## src/rtl/stopwatch_display.sv

```systemverilog
// -----------------------------------------------------------------------------
// stopwatch_display
//
// Four-digit BCD stopwatch with a multiplexed common-anode seven-segment
// driver. The divided square wave on tick_in is sampled as a level in the
// clock_in domain; each rising edge seen while running adds one to the count.
// The count is scanned one digit at a time onto the display.
//
// Parameters
//   SCAN_DIV   clock_in cycles each digit stays enabled (2..65535)
//
// Ports
//   clock_in   in   sole clock, rising edge
//   reset      in   asynchronous, active-high
//   tick_in    in   divider output (level); each rising edge is one event
//   start_stop in   one-cycle pulse, toggles run/pause
//   clear      in   one-cycle pulse, zeroes the count (wins over increment)
//   count      out  BCD count, [15:12] thousands .. [3:0] units
//   running    out  1 while counting is enabled
//   wrap       out  one-cycle pulse coincident with the 9999->0000 rollover
//   anode      out  active-low digit enables, bit n = digit n (0 = units)
//   segments   out  active-low segments, {g,f,e,d,c,b,a}
// -----------------------------------------------------------------------------
module stopwatch_display #(
  parameter int unsigned SCAN_DIV = 1024
) (
  input  logic        clock_in,
  input  logic        reset,
  input  logic        tick_in,
  input  logic        start_stop,
  input  logic        clear,
  output logic [15:0] count,
  output logic        running,
  output logic        wrap,
  output logic [3:0]  anode,
  output logic [6:0]  segments
);

  localparam logic [15:0] SCAN_LAST = 16'(SCAN_DIV - 1);

  logic        tick_q;
  logic        running_q, running_d;
  logic [15:0] count_q, count_d;
  logic        wrap_q, wrap_d;
  logic [15:0] scan_cnt_q, scan_cnt_d;
  logic [1:0]  sel_q, sel_d;

  logic        tick_event;
  logic        do_inc;
  logic [15:0] count_inc;
  logic        carry;
  logic [3:0]  digit;

  // Rising edge of the divider output, detected against last cycle's level.
  assign tick_event = tick_in & ~tick_q;
  // Increment decision uses the pre-toggle running state.
  assign do_inc     = tick_event & running_q;

  // BCD +1: ripple a carry upward; a 9 rolls to 0 and passes the carry on,
  // anything else absorbs it and leaves higher digits untouched.
  // NOTE: every signal written here gets a default first, so no path leaves it
  // unassigned and no latch is inferred.
  always_comb begin
    count_inc = count_q;
    carry     = 1'b1;
    for (int i = 0; i < 4; i++) begin
      if (carry) begin
        if (count_q[4*i +: 4] == 4'd9) begin
          count_inc[4*i +: 4] = 4'd0;
        end else begin
          count_inc[4*i +: 4] = count_q[4*i +: 4] + 4'd1;
          carry               = 1'b0;
        end
      end
    end
  end

  always_comb begin
    running_d = running_q ^ start_stop;
    count_d   = count_q;
    wrap_d    = 1'b0;
    if (clear) begin
      count_d = 16'h0000;
    end else if (do_inc) begin
      count_d = count_inc;
      wrap_d  = (count_q == 16'h9999);
    end
  end

  // Scan timing: hold each digit SCAN_DIV cycles, then step to the next one.
  always_comb begin
    scan_cnt_d = scan_cnt_q + 16'd1;
    sel_d      = sel_q;
    if (scan_cnt_q == SCAN_LAST) begin
      scan_cnt_d = 16'd0;
      sel_d      = sel_q + 2'd1;
    end
  end

  // NOTE: state registers use non-blocking assignments so every register
  // samples the pre-edge values regardless of statement order.
  always_ff @(posedge clock_in or posedge reset) begin
    if (reset) begin
      tick_q     <= 1'b0;
      running_q  <= 1'b0;
      count_q    <= 16'h0000;
      wrap_q     <= 1'b0;
      scan_cnt_q <= 16'd0;
      sel_q      <= 2'd0;
    end else begin
      tick_q     <= tick_in;
      running_q  <= running_d;
      count_q    <= count_d;
      wrap_q     <= wrap_d;
      scan_cnt_q <= scan_cnt_d;
      sel_q      <= sel_d;
    end
  end

  // Digit currently on the display.
  always_comb begin
    case (sel_q)
      2'd0:    digit = count_q[3:0];
      2'd1:    digit = count_q[7:4];
      2'd2:    digit = count_q[11:8];
      default: digit = count_q[15:12];
    endcase
  end

  always_comb begin
    anode        = 4'b1111;
    anode[sel_q] = 1'b0;
  end

  // Active-low decode, {g,f,e,d,c,b,a}; non-BCD codes blank the digit.
  always_comb begin
    case (digit)
      4'd0:    segments = 7'b1000000;
      4'd1:    segments = 7'b1111001;
      4'd2:    segments = 7'b0100100;
      4'd3:    segments = 7'b0110000;
      4'd4:    segments = 7'b0011001;
      4'd5:    segments = 7'b0010010;
      4'd6:    segments = 7'b0000010;
      4'd7:    segments = 7'b1111000;
      4'd8:    segments = 7'b0000000;
      4'd9:    segments = 7'b0010000;
      default: segments = 7'b1111111;
    endcase
  end

  assign count   = count_q;
  assign running = running_q;
  assign wrap    = wrap_q;

endmodule
```

## config.mk

```make
export PLATFORM = asap7
export DESIGN_NAME = stopwatch_display
export DESIGN_NICKNAME = d
export VERILOG_FILES = /design/src/rtl/stopwatch_display.sv
export SDC_FILE = /design/constraint.sdc
export NUM_CORES = 1
export LEC_CHECK = 0
export BUFFER_PORTS_ARGS = -buffer_cell BUFx2_ASAP7_75t_R
export CORE_MARGIN = 1
export CORE_UTILIZATION = 40
export CORNER = TC
export DETAILED_ROUTE_END_ITERATION = 16
export GPL_TIMING_DRIVEN = 0
export PLACE_DENSITY = 0.64
export SYNTH_ARGS = -nofsm -noshare
export SYNTH_HDL_FRONTEND = slang
export SYNTH_SLANG_ARGS = --single-unit
```

## constraint.sdc

```tcl
# times in ps, capacitances in fF
create_clock -name clock_in -period 359 [get_ports clock_in]
set_input_delay 53.85 -clock clock_in [delete_from_list [all_inputs] [get_ports clock_in]]
set_output_delay 53.85 -clock clock_in [all_outputs]
set_load 10 [all_outputs]
```

## asap7_excerpts/config.mk

```make
# Excerpt of asap7/config.mk
# The design's config.mk overrides what is set with ?=.
export DONT_USE_CELLS          = *x1p*_ASAP7* *xp*_ASAP7*
export DONT_USE_CELLS          += SDF* ICG*
export IO_PLACER_H             ?= M4
export IO_PLACER_V             ?= M5
export PLACE_DENSITY ?= 0.60
export MIN_ROUTING_LAYER       ?= M2
export MIN_CLK_ROUTING_LAYER   ?= M4
export MAX_ROUTING_LAYER       ?= M7
```

## asap7_excerpts/tech.lef

```lef
# Excerpt of asap7/lef/asap7_tech_1x_201209.lef
LAYER M1
  TYPE ROUTING ;
  DIRECTION VERTICAL ;
  PITCH 0.036 ;
  WIDTH 0.018 ;
END M1
LAYER M2
  TYPE ROUTING ;
  DIRECTION HORIZONTAL ;
  WIDTH 0.018 ;
  PITCH 0.045 0.036 ;
END M2
LAYER M3
  TYPE ROUTING ;
  DIRECTION VERTICAL ;
  PITCH 0.036 ;
  WIDTH 0.018 ;
END M3
LAYER M4
  TYPE ROUTING ;
  DIRECTION HORIZONTAL ;
  PITCH 0.048 ;
  WIDTH 0.024 ;
END M4
LAYER M5
  TYPE ROUTING ;
  DIRECTION VERTICAL ;
  PITCH 0.048 ;
  WIDTH 0.024 ;
END M5
LAYER M6
  TYPE ROUTING ;
  DIRECTION HORIZONTAL ;
  PITCH 0.064 ;
  WIDTH 0.032 ;
END M6
LAYER M7
  TYPE ROUTING ;
  DIRECTION VERTICAL ;
  PITCH 0.064 ;
  WIDTH 0.032 ;
  TYPE ROUTING ;
  DIRECTION VERTICAL ;
END M7
# Excerpt of asap7/lef/asap7sc7p5t_28_R_1x_220121a.lef
SITE asap7sc7p5t
  CLASS CORE ;
  SIZE 0.054 BY 0.270 ;
END asap7sc7p5t
```

## asap7_excerpts/setRC.tcl

```tcl
# Excerpt of asap7/setRC.tcl
# kohm/um and fF/um, for estimates until the routed wires are extracted.
set_layer_rc -layer M2 -resistance 4.62311E-02 -capacitance 1.84542E-01
set_layer_rc -layer M3 -resistance 3.63251E-02 -capacitance 1.53955E-01
set_layer_rc -layer M4 -resistance 2.03083E-02 -capacitance 1.89434E-01
set_layer_rc -layer M5 -resistance 1.93005E-02 -capacitance 1.71593E-01
set_layer_rc -layer M6 -resistance 1.18619E-02 -capacitance 1.76146E-01
set_layer_rc -layer M7 -resistance 1.25311E-02 -capacitance 1.47030E-01
set_wire_rc -signal -resistance 3.23151E-02 -capacitance 1.73323E-01
set_wire_rc -clock -resistance 5.13971E-02 -capacitance 1.44549E-01
```

## asap7_excerpts/cells.lib

```liberty
/* An excerpt, not the whole library; the values are those that the flow read. Cells: for some kinds
   of gate, the type with the most total area after synthesis of run 1. Some cells of the worst
   setup path after synthesis of run 1 are included. Delay tables are given for some arcs of that
   path, cut to the rows and columns near its slews and loads. All files have the units and
   conditions of the first. Everything else is left out. */
/* asap7/lib/NLDM/asap7sc7p5t_AO_RVT_TT_nldm_211120.lib.gz */
library (asap7sc7p5t_AO_RVT_TT_nldm_211120) {
  delay_model : table_lookup;
  capacitive_load_unit (1,ff);
  leakage_power_unit : "1pW";
  time_unit : "1ps";
  voltage_unit : "1V";
  nom_temperature : 25;
  nom_voltage : 0.7;
  operating_conditions (PVT_0P7V_25C) {
    process : 1;
    temperature : 25;
    voltage : 0.7;
  }
  lu_table_template (delay_template_7x7_x1) {
    variable_1 : input_net_transition;
    variable_2 : total_output_net_capacitance;
  }
  cell (AO21x1_ASAP7_75t_R) {
    area : 0.08748;
    pin (Y) {
      direction : output;
      function : "(A1 * A2) + (B)";
      timing () {
        related_pin : "A2";
        timing_sense : positive_unate;
        timing_type : combinational;
        cell_fall (delay_template_7x7_x1) {
          index_1 ("20, 40");
          index_2 ("0.72, 1.44");
          values ( \
            "23.3386, 26.3504", \
            "28.2761, 31.4172" \
          );
        }
      }
    }
    pin (A1) {
      direction : input;
      capacitance : 0.556025;
    }
    pin (A2) {
      direction : input;
      capacitance : 0.57002;
    }
    pin (B) {
      direction : input;
      capacitance : 0.570737;
    }
  }
}
/* asap7/lib/NLDM/asap7sc7p5t_INVBUF_RVT_TT_nldm_220122.lib.gz */
library (asap7sc7p5t_INVBUF_RVT_TT_nldm_211120) {
  lu_table_template (delay_template_7x7_x1) {
    variable_1 : input_net_transition;
    variable_2 : total_output_net_capacitance;
  }
  cell (INVx1_ASAP7_75t_R) {
    area : 0.04374;
    pin (Y) {
      direction : output;
      function : "!A";
      timing () {
        related_pin : "A";
        timing_sense : negative_unate;
        timing_type : combinational;
        cell_fall (delay_template_7x7_x1) {
          index_1 ("40, 80, 160");
          index_2 ("11.52, 23.04, 46.08");
          values ( \
            "53.655, 90.7296, 165.181", \
            "68.0362, 105.158, 179.514", \
            "92.1292, 134.491, 208.906" \
          );
        }
      }
    }
    pin (A) {
      direction : input;
      capacitance : 0.619928;
    }
  }
}
/* asap7/lib/NLDM/asap7sc7p5t_OA_RVT_TT_nldm_211120.lib.gz */
library (asap7sc7p5t_OA_RVT_TT_nldm_211120) {
  lu_table_template (delay_template_7x7_x1) {
    variable_1 : input_net_transition;
    variable_2 : total_output_net_capacitance;
  }
  cell (OA211x2_ASAP7_75t_R) {
    area : 0.11664;
    pin (Y) {
      direction : output;
      function : "(A1 * B * C) + (A2 * B * C)";
      timing () {
        related_pin : "A1";
        timing_sense : positive_unate;
        timing_type : combinational;
        cell_fall (delay_template_7x7_x1) {
          index_1 ("80, 160");
          index_2 ("1.44, 2.88");
          values ( \
            "48.3965, 52.5205", \
            "60.8467, 65.2466" \
          );
        }
      }
    }
    pin (A1) {
      direction : input;
      capacitance : 0.488092;
    }
    pin (A2) {
      direction : input;
      capacitance : 0.516908;
    }
    pin (B) {
      direction : input;
      capacitance : 0.393812;
    }
    pin (C) {
      direction : input;
      capacitance : 0.404454;
    }
  }
}
/* asap7/lib/NLDM/asap7sc7p5t_SEQ_RVT_TT_nldm_220123.lib */
library (asap7sc7p5t_SEQ_RVT_TT_nldm_220123) {
  lu_table_template (delay_template_7x7) {
    variable_1 : input_net_transition;
    variable_2 : total_output_net_capacitance;
  }
  cell (DFFASRHQNx1_ASAP7_75t_R) {
    area : 0.37908;
    leakage_power () {
      value : 288.555;
    }
    pin (QN) {
      direction : output;
      function : "IQN";
      timing () {
        related_pin : "CLK";
        timing_sense : non_unate;
        timing_type : rising_edge;
        cell_rise (delay_template_7x7) {
          index_1 ("5, 10");
          index_2 ("2.88, 5.76");
          values ( \
            "65.0016, 79.1087", \
            "66.7304, 80.8384" \
          );
        }
      }
    }
    pin (CLK) {
      direction : input;
      capacitance : 0.462899;
    }
    pin (D) {
      direction : input;
      capacitance : 0.561679;
    }
    pin (RESETN) {
      direction : input;
      capacitance : 0.73979;
    }
    pin (SETN) {
      direction : input;
      capacitance : 1.07945;
    }
    ff (IQN,IQNN) {
      clear : "!SETN";
      clocked_on : "CLK";
      next_state : "!D";
      preset : "!RESETN";
    }
  }
}
/* asap7/lib/NLDM/asap7sc7p5t_SIMPLE_RVT_TT_nldm_211120.lib.gz */
library (asap7sc7p5t_SIMPLE_RVT_TT_nldm_211120) {
  lu_table_template (delay_template_7x7_x1) {
    variable_1 : input_net_transition;
    variable_2 : total_output_net_capacitance;
  }
  cell (AND2x2_ASAP7_75t_R) {
    area : 0.08748;
    leakage_power () {
      value : 149.786;
    }
    pin (Y) {
      direction : output;
      function : "(A * B)";
    }
    pin (A) {
      direction : input;
      capacitance : 0.483326;
    }
    pin (B) {
      direction : input;
      capacitance : 0.526322;
    }
  }
  cell (OR3x1_ASAP7_75t_R) {
    area : 0.08748;
    pin (Y) {
      direction : output;
      function : "(A) + (B) + (C)";
      timing () {
        related_pin : "C";
        timing_sense : positive_unate;
        timing_type : combinational;
        cell_fall (delay_template_7x7_x1) {
          index_1 ("10, 20, 40");
          index_2 ("5.76, 11.52");
          values ( \
            "48.8835, 68.0187", \
            "50.9759, 70.111", \
            "54.7112, 73.8859" \
          );
        }
      }
    }
    pin (A) {
      direction : input;
      capacitance : 0.591509;
    }
    pin (B) {
      direction : input;
      capacitance : 0.553062;
    }
    pin (C) {
      direction : input;
      capacitance : 0.553348;
    }
  }
  cell (OR4x1_ASAP7_75t_R) {
    area : 0.10206;
    pin (Y) {
      direction : output;
      function : "(A) + (B) + (C) + (D)";
      timing () {
        related_pin : "A";
        timing_sense : positive_unate;
        timing_type : combinational;
        cell_fall (delay_template_7x7_x1) {
          index_1 ("20, 40");
          index_2 ("1.44, 2.88");
          values ( \
            "38.9533, 45.5377", \
            "44.657, 51.1899" \
          );
        }
      }
    }
    pin (A) {
      direction : input;
      capacitance : 0.596175;
    }
    pin (B) {
      direction : input;
      capacitance : 0.551855;
    }
    pin (C) {
      direction : input;
      capacitance : 0.547777;
    }
    pin (D) {
      direction : input;
      capacitance : 0.567232;
    }
  }
  cell (XOR2x2_ASAP7_75t_R) {
    area : 0.16038;
    leakage_power () {
      value : 239.295;
    }
    pin (Y) {
      direction : output;
      function : "(A * !B) + (!A * B)";
    }
    pin (A) {
      direction : input;
      capacitance : 0.920837;
    }
    pin (B) {
      direction : input;
      capacitance : 0.972031;
    }
  }
}
```

Use of the excerpt's cells after synthesis of run 1 --
Cells by type:
- DFFASRHQNx1 | count 37, area of all instances 14.026 um^2
- XOR2x2 | count 11, area of all instances 1.764 um^2
- AND2x2 | count 17, area of all instances 1.487 um^2
- OR3x1 | count 13, area of all instances 1.137 um^2
- INVx1 | count 24, area of all instances 1.050 um^2
- OA211x2 | count 8, area of all instances 0.933 um^2
- AO21x1 | count 10, area of all instances 0.875 um^2
- OR4x1 | count 8, area of all instances 0.816 um^2
- other types (19) | count 101, area of all instances 10.323 um^2
- total | count 229, area of all instances 32.411 um^2

Cell delays on the worst setup path before layout of run 1 --
Ideal clock, no wire load.
Launch: kind flip-flop to output port, launch clock arrival 0.0 ps
Arc by arc:
- DFFASRHQNx1 | pins CLK->QN, transitions rise->rise, input transition 0.0 ps, fanout 5, output load 3.40 fF, arc delay 65.8 ps, output arrival 65.8 ps
- INVx1 | pins A->Y, transitions rise->fall, input transition 43.6 ps, fanout 5, output load 12.60 fF, arc delay 58.4 ps, output arrival 124.3 ps
- OA211x2 | pins A1->Y, transitions fall->fall, input transition 88.0 ps, fanout 4, output load 2.69 fF, arc delay 53.2 ps, output arrival 177.5 ps
- OR4x1 | pins A->Y, transitions fall->fall, input transition 20.1 ps, fanout 4, output load 2.11 fF, arc delay 42.1 ps, output arrival 219.6 ps
- AO21x1 | pins A2->Y, transitions fall->fall, input transition 23.6 ps, fanout 2, output load 1.12 fF, arc delay 25.9 ps, output arrival 245.5 ps
- OR3x1 | pins C->Y, transitions fall->fall, input transition 12.6 ps, fanout 1, output load 10.00 fF, arc delay 63.5 ps, output arrival 309.0 ps
At the end point: arrival time 309.0 ps, required time 305.1 ps, slack -3.9 ps

==> impl_results.md, run 1 <==
- Finished Core Util: between 50% and 60%
- Crit-path max cell delay: 77 ps
- Max-slew violations: 0
- Ant diodes: 0
- Syn_area_per_cell: between 0.1 and 0.15 µm²
- Hold path start: clear
- Share of cells above drive strength 1: between 40 and 50%
- Residual DRC: 0
- Hold Crit Depth: 2
- Crit-path cells: BUFx6f > NAND2x1 > OA211x2 > OR4x1 > AO21x1 > OR3x1 > BUFx6f
- Synth Flop Type: DFFASRHQNx1
- Max VDD drop: about 1700 µV
- Vias: about 2,400
- Critical path launch point type: flip-flop
- Die Height: 11.0 µm
- Synth top cells by count: 37 x DFFASRHQNx1, 24 x INVx1, 17 x AND2x2, 17 x NAND2x1
- Full die area: ~120 µm²
- Number of synthesized register bits: 37
- Dominant cells by area after synthesis: DFFASRHQNx1 43%, XOR2x2 5.4%, AND2x2 4.6%
- TritonRoute pass-1 iters: 4
- Cts bufs inserted: 5
- Multi-input logic area: roughly 17 µm²
- Nets: around 320
- Crit path max-delay family: simple AND/OR/NAND/NOR gates
- Vias in the first global route: about 2,200
- GR Overflow Total: 0
- Die span in x: about 11 µm
- Gp weighted congestion: between 0.5 and 0.6
- Drt wl/cell: approximately 1.6 µm
- Clk root buf: BUFx2
- I/O Pins: 34
- Core Area: between 70 and 80 µm²
- Worst Reg-to-Reg Cells: 5
- Fin worst setup slack: -36.6 ps
- Placed cell count: 366
- Final hold vios: 0
- Worst Max-Slew Pin Slew: about 94 ps
- Period utilization: 110%
- Worst Hold End: count[13]
- Global Route Usage Sum: roughly 6.2%
- LEAKAGE: between 30 and 40 nW
- Asr flop ratio synth: 100%
- Slowest stage cell, crit path: DFFASRHQNx1
- Worst hold-check path type: in2reg
- R2R Setup Slk: 13 ps
- Yosys warns: 1
- # H-tree levels: 2
- Cell variety after synth: 27
- Worst Skew: 4.50 ps
- Final setup violation count: 7
- First-pass GRT wire length: approximately 1000 µm
- Min cycle time layout: just under 400 ps
- Slew headroom: a little over two thirds
- Crit. End Element: output pin
- Mapped Cells: 229
- CP bufs+invs: 2
- Top-area cell type share of the netlist area: between 40% and 50%
- Failing checks: negative setup slack
- RSZ-0062 raised after global routing: yes
- Minimum hold slack: about 14 ps
- Crit Path Class: reg2out
- Non-filler cells, final: 384
- Clk sink count: 37
- Max-cap violations: 0
- R2r startpoint: scan_cnt_q[0]
- WP data required: between 300 and 400 ps
- Place WS: -4.96 ps
- Arrival time worst endpoint: about 340 ps
- HPWL Detailed: 472 µm
- FILL cells: roughly 450
- Status: finished with violations
- Mean number of vias per cell: between 6 and 7
- Register Area: 14.0 µm²
- Total power divided by cell area: 4810 nW/µm²
- Clock Latency Late Sink: 53 ps
- Synth Cell Area: 32.4 µm²
- Largest net degree at the start of global routing: 16
- Most frequent cell after synthesis: DFFASRHQNx1
- IO buf count: 33
- CTS tree: done
- Clock slew at reported path FFs: roughly 35 ps
- CP most frequent cell: BUFx6f
- Total wire length: about 600 µm
- 1st-iter DRT viols: between 40 and 50
- Antenna Violating Nets Remaining: 0
- Yosys top cell by area: DFFASRHQNx1
- Max Buffers Root-to-Sink: 2
- Max Freq: about 2500 MHz
- Worst R2R End: scan_cnt_q[15]
- Register area share after synthesis: between 40% and 50%
- Crit Path Max Fanout: 4
- Row count: 33
- Area Growth Syn to Fin: 26.9%
- Overall power: 0.000198 W
- Starting Density: between 40% and 50%
==> through the flow <==
step / area [µm²] / TNS, ps
finish: 41.1 / -173
global route: 41.1 / -243
CTS: 40.3 / -196
detailed placement: 38.7 / -7.61
global placement: 38.3 / -7.01
floorplan: 34.0 / 0
==> report_power, final <==
group	switching, W	leakage (nW)	internal [W]
registers	0.00000288	5.50	0.0000747
clock network	0.0000404	0.682	0.0000249
logic	0.0000353	31.8	0.0000194
total	0.0000786	37.9	0.000119
==> metal layers <==
layer  up-vias  share of wire (%)  track usage [%]  wire (µm)
M1         934                  -                -          -
M5           0                2.8             1.92         17
M4          22                9.0             1.85         55
M2        1317                 40             14.8        244
M3         108                 48             12.1        292
M6           0                  0                0          0
M7           -                  0                0          0
==> state kept, by name, indices dropped and copies added (netlist names) <==
signal	count
count	16
scan_cnt_q	16
sel_q	2
running	1
tick_q	1
wrap	1
==> worst max-delay path by stage <==
| stage | start | end | slack, ps | cells past startpoint |
|---|---|---|---|---|
| finish | sel_q[1] | segments[3] | -37 | 7 |
| global route | sel_q[1] | segments[3] | -47 | 8 |
| CTS | sel_q[1] | segments[3] | -39 | 7 |
| detailed placement | sel_q[0] | segments[3] | -5 | 7 |
| global placement | sel_q[0] | segments[3] | -4 | 7 |
| floorplan | count[14] | segments[3] | 1 | 5 |
==> placed cells by master, fill, tap and decap left out, drive strengths merged, types with 2 or more instances in the layout <==
| cell | instances |
|---|---|
| AND2 | 17 |
| AND3 | 9 |
| AND4 | 9 |
| AND5 | 3 |
| AO21 | 10 |
| AOI21 | 3 |
| BUF | 59 |
| DFFASRHQN | 37 |
| INV | 25 |
| NAND2 | 17 |
| NAND3 | 2 |
| NOR2 | 9 |
| OA21 | 13 |
| OA211 | 8 |
| OAI21 | 5 |
| OR2 | 8 |
| OR3 | 13 |
| OR4 | 8 |
| OR5 | 4 |
| TIEHI | 37 |
| XNOR2 | 6 |
| XOR2 | 11 |
==> area by class of cell <==
cell class                 instances  area share, %
clock inverter                     1          0.213
multi-input combinational        160           41.0
timing repair buffer              46           10.5
inverter                          24           2.62
tie                               37           3.94
clock buffer                       6           1.31
tap                               66           4.68
sequential                        37           34.1
buffer                             7           1.60
==> timing repair <==
action                     CTS  global route
resized for setup           20             9
setup buffers                3             6
setup endpoints to repair    8             8
hold buffers                 1             0
gates cloned                 1             0
hold endpoints to repair     1             0
pin swaps                    3             8
==> kinds of logic after synthesis <==
| group | count (synthesis) | synth area share [%] |
|---|---|---|
| and+or+nand+nor | 99 | 28.6 |
| AOI/OAI and AO/OA | 44 | 14.8 |
| DFF | 37 | 43.3 |
| buffers and inverters | 31 | 4.81 |
| xor gates and xnor gates | 17 | 8.41 |
| other | 1 | 0.135 |
Power figures use the tool's default switching activity.
==> run 2, diff against run 1 <==
--- a/config.mk
+++ b/config.mk
@@ -11,7 +11,8 @@
 export CORNER = TC
 export DETAILED_ROUTE_END_ITERATION = 16
 export GPL_TIMING_DRIVEN = 0
-export PLACE_DENSITY = 0.64
+export HOLD_SLACK_MARGIN = 8.0
+export PLACE_DENSITY = 0.66
 export SYNTH_ARGS = -nofsm -noshare
 export SYNTH_HDL_FRONTEND = slang
 export SYNTH_SLANG_ARGS = --single-unit
==> constraint.sdc (replaced) <==
# times in ps, capacitances in fF
create_clock -name clock_in -period 320 [get_ports clock_in]
set_input_delay 48 -clock clock_in [delete_from_list [all_inputs] [get_ports clock_in]]
set_output_delay 48 -clock clock_in [all_outputs]
set_load 10 [all_outputs]
==> impl_results.md, run 2 (same netlist as run 1, synthesis figures left out) <==
- Slew headroom: 76.8% (+6.2 points)
- RSZ-0062 raised after global routing: yes
- Most frequent cells in the layout: 43 x BUFx2, 37 x DFFASRHQNx1, 37 x TIEHIx1
- Finished Core Util: 51.5% (about the same)
- Starting Density: 40.6% (unchanged)
- R2r startpoint: scan_cnt_q[0]
- Max Freq: between 2000 and 3000 MHz
- Max-cap violations: 0 (unchanged)
- Failing checks: negative setup slack
- Clock Latency Late Sink: 55 ps (+2 ps)
- Crit Path Max Fanout: 5 (+1)
- Full die area: 121 µm² (unchanged)
- Worst Reg-to-Reg Cells: 5 (unchanged)
- 1st-iter DRT viols: 44 (unchanged)
- Cts bufs inserted: 5 (unchanged)
- Mean number of vias per cell: 6.17 (-0.56%)
- Status: finished with violations
- Most common cell after layout, fill and taps aside: BUFx2
- Crit. End Element: output pin
- HPWL Detailed: 449 µm (-4.9%)
- Largest net degree at the start of global routing: 38 (+22)
- Final Cell Area: 41.1 µm² (about the same)
- R2R Setup Slk: 8 ps (-6 ps)
- Max Buffers Root-to-Sink: 2 (unchanged)
- Total power divided by cell area: 5610 nW/µm² (+17%)
- Die span in x: 11.0 µm (unchanged)
- Arrival time worst endpoint: 347 ps (+5 ps)
- Clk sink count: 37 (unchanged)
- Ant diodes: 0 (unchanged)
- Residual DRC: 0 (unchanged)
- Fin worst setup slack: -74.7 ps (-38.1 ps)
- Minimum hold slack: 11.9 ps (-1.88 ps)
- Worst Max-Slew Pin Slew: 74.3 ps (-19.7 ps)
- Max VDD drop: 1620 µV (-3.2%)
- I/O Pins: 34 (unchanged)
- Row count: 33 (unchanged)
- Crit Path Class: reg2out
- Worst hold-check path type: in2async
- LEAKAGE: 37.6 nW (-0.96%)
- Final setup violation count: 7 (unchanged)
- Share of cells above drive strength 1: 42.5% (+2.2 points)
- FILL cells: 464 (+2.4%)
- Core Area: 79.9 µm² (unchanged)
- Worst Skew: 5.26 ps (+0.758 ps)
- Vias: 2,380 (-0.042%)
- Drt wl/cell: 1.55 µm (-2.2%)
- Period utilization: 123%
- Nets: 324 (+0.31%)
- Area Growth Syn to Fin: 26.9% (about the same)
- Total wire length: 599 µm (-1.6%)
- # H-tree levels: 2 (unchanged)
- Antenna Violating Nets Remaining: 0 (unchanged)
- Min cycle time layout: approximately 390 ps
- Non-filler cells, final: 386 (+0.52%)
- TritonRoute pass-1 iters: 2 (-2)
- Clk root buf: BUFx2
- CTS tree: done
- WP data required: 272 ps (-33 ps)
- IO buf count: 33 (unchanged)
- First-pass GRT wire length: 976 µm (-2.8%)
- Gp weighted congestion: 0.541 (+0.52%)
- Clock slew at reported path FFs: 39 ps (+4 ps)
- Setup TNS: -442 ps (-269 ps)
- Placed cell count: 364 (-0.55%)
- GR Overflow Total: 0 (unchanged)
- Worst R2R End: scan_cnt_q[15]
- DP Area: 38.5 µm² (-0.68%)
- Critical path launch point type: flip-flop
- Final hold vios: 0 (unchanged)
- Die Height: 11.0 µm (unchanged)
- Global Route Usage Sum: 6.11% (-0.14 points)
- Max-slew violations: 0 (unchanged)
- Vias in the first global route: 2,181 (+0.65%)
## run 2: worst max path at each step
stage	from	slack (ps)	end	depth (start not counted)
after global routing	sel_q[1]	-85	segments[3]	6
after CTS	sel_q[1]	-73	segments[3]	7
after global placement	scan_cnt_q[0]	-36	scan_cnt_q[15]	5
after floorplan	scan_cnt_q[0]	-23	scan_cnt_q[15]	5
final	sel_q[1]	-75	segments[3]	7
after detailed placement	scan_cnt_q[0]	-37	scan_cnt_q[15]	5
## run 2: layer usage
layer  global-route usage, %  vias to the layer above  wire, µm
M1                         -                      937         -
M2                      14.2                     1311       246
M3                      12.0                      114       286
M4                      1.75                       18        50
M5                      1.89                        0        16
M6                         0                        0         0
M7                         0                        -         0
## run 2: worst max-delay path: stages (launching register included)
cell and delay (ps):
DFFASRHQNx1 78, BUFx6f 28, NAND2x1 8, OA211x2 41, OR4x1 49, AO21x1 28, OR3x1 33, BUFx6f 24
## run 2: layout make-up
type / instances / area, µm² / area share (%)
Multi-Input combinational cell: 160 / 16.8 / 40.9
Sequential cell: 37 / 14.0 / 34.1
Timing Repair Buffer: 47 / 4.16 / 10.1
Tap cell: 66 / 1.92 / 4.68
Tie cell: 37 / 1.62 / 3.93
Inverter: 24 / 1.18 / 2.87
Buffer: 7 / 0.656 / 1.59
Clock buffer: 6 / 0.569 / 1.38
Clock inverter: 2 / 0.204 / 0.496
## run 2: where the power goes
group | switching, W | internal, W
sequential | 0.00000337 | 0.0000837
clock | 0.0000507 | 0.0000328
combinational | 0.0000394 | 0.0000209
total | 0.0000935 | 0.000137
## run 2: per-stage QoR
| step | setup slack (ps) | total power [W] |
|---|---|---|
| 3_3_place_gp | -35.9 | 0.000145 |
| 3_5_place_dp | -37.2 | 0.000145 |
| 5_1_grt | -84.9 | 0.000239 |
| 4_1_cts | -73.5 | 0.000231 |
| 6_report | -74.7 | 0.000231 |
| 2_1_floorplan | -23.3 | 0.000135 |
## run 2: what timing repair did
item / in CTS / in global routing
gates cloned: 1 / 0
setup endpoints to repair: 11 / 8
hold buffers: 3 / 1
pin swaps: 5 / 0
resized for setup: 18 / 0
setup buffers: 7 / 1
endpoints found under the hold margin: 4 / 10
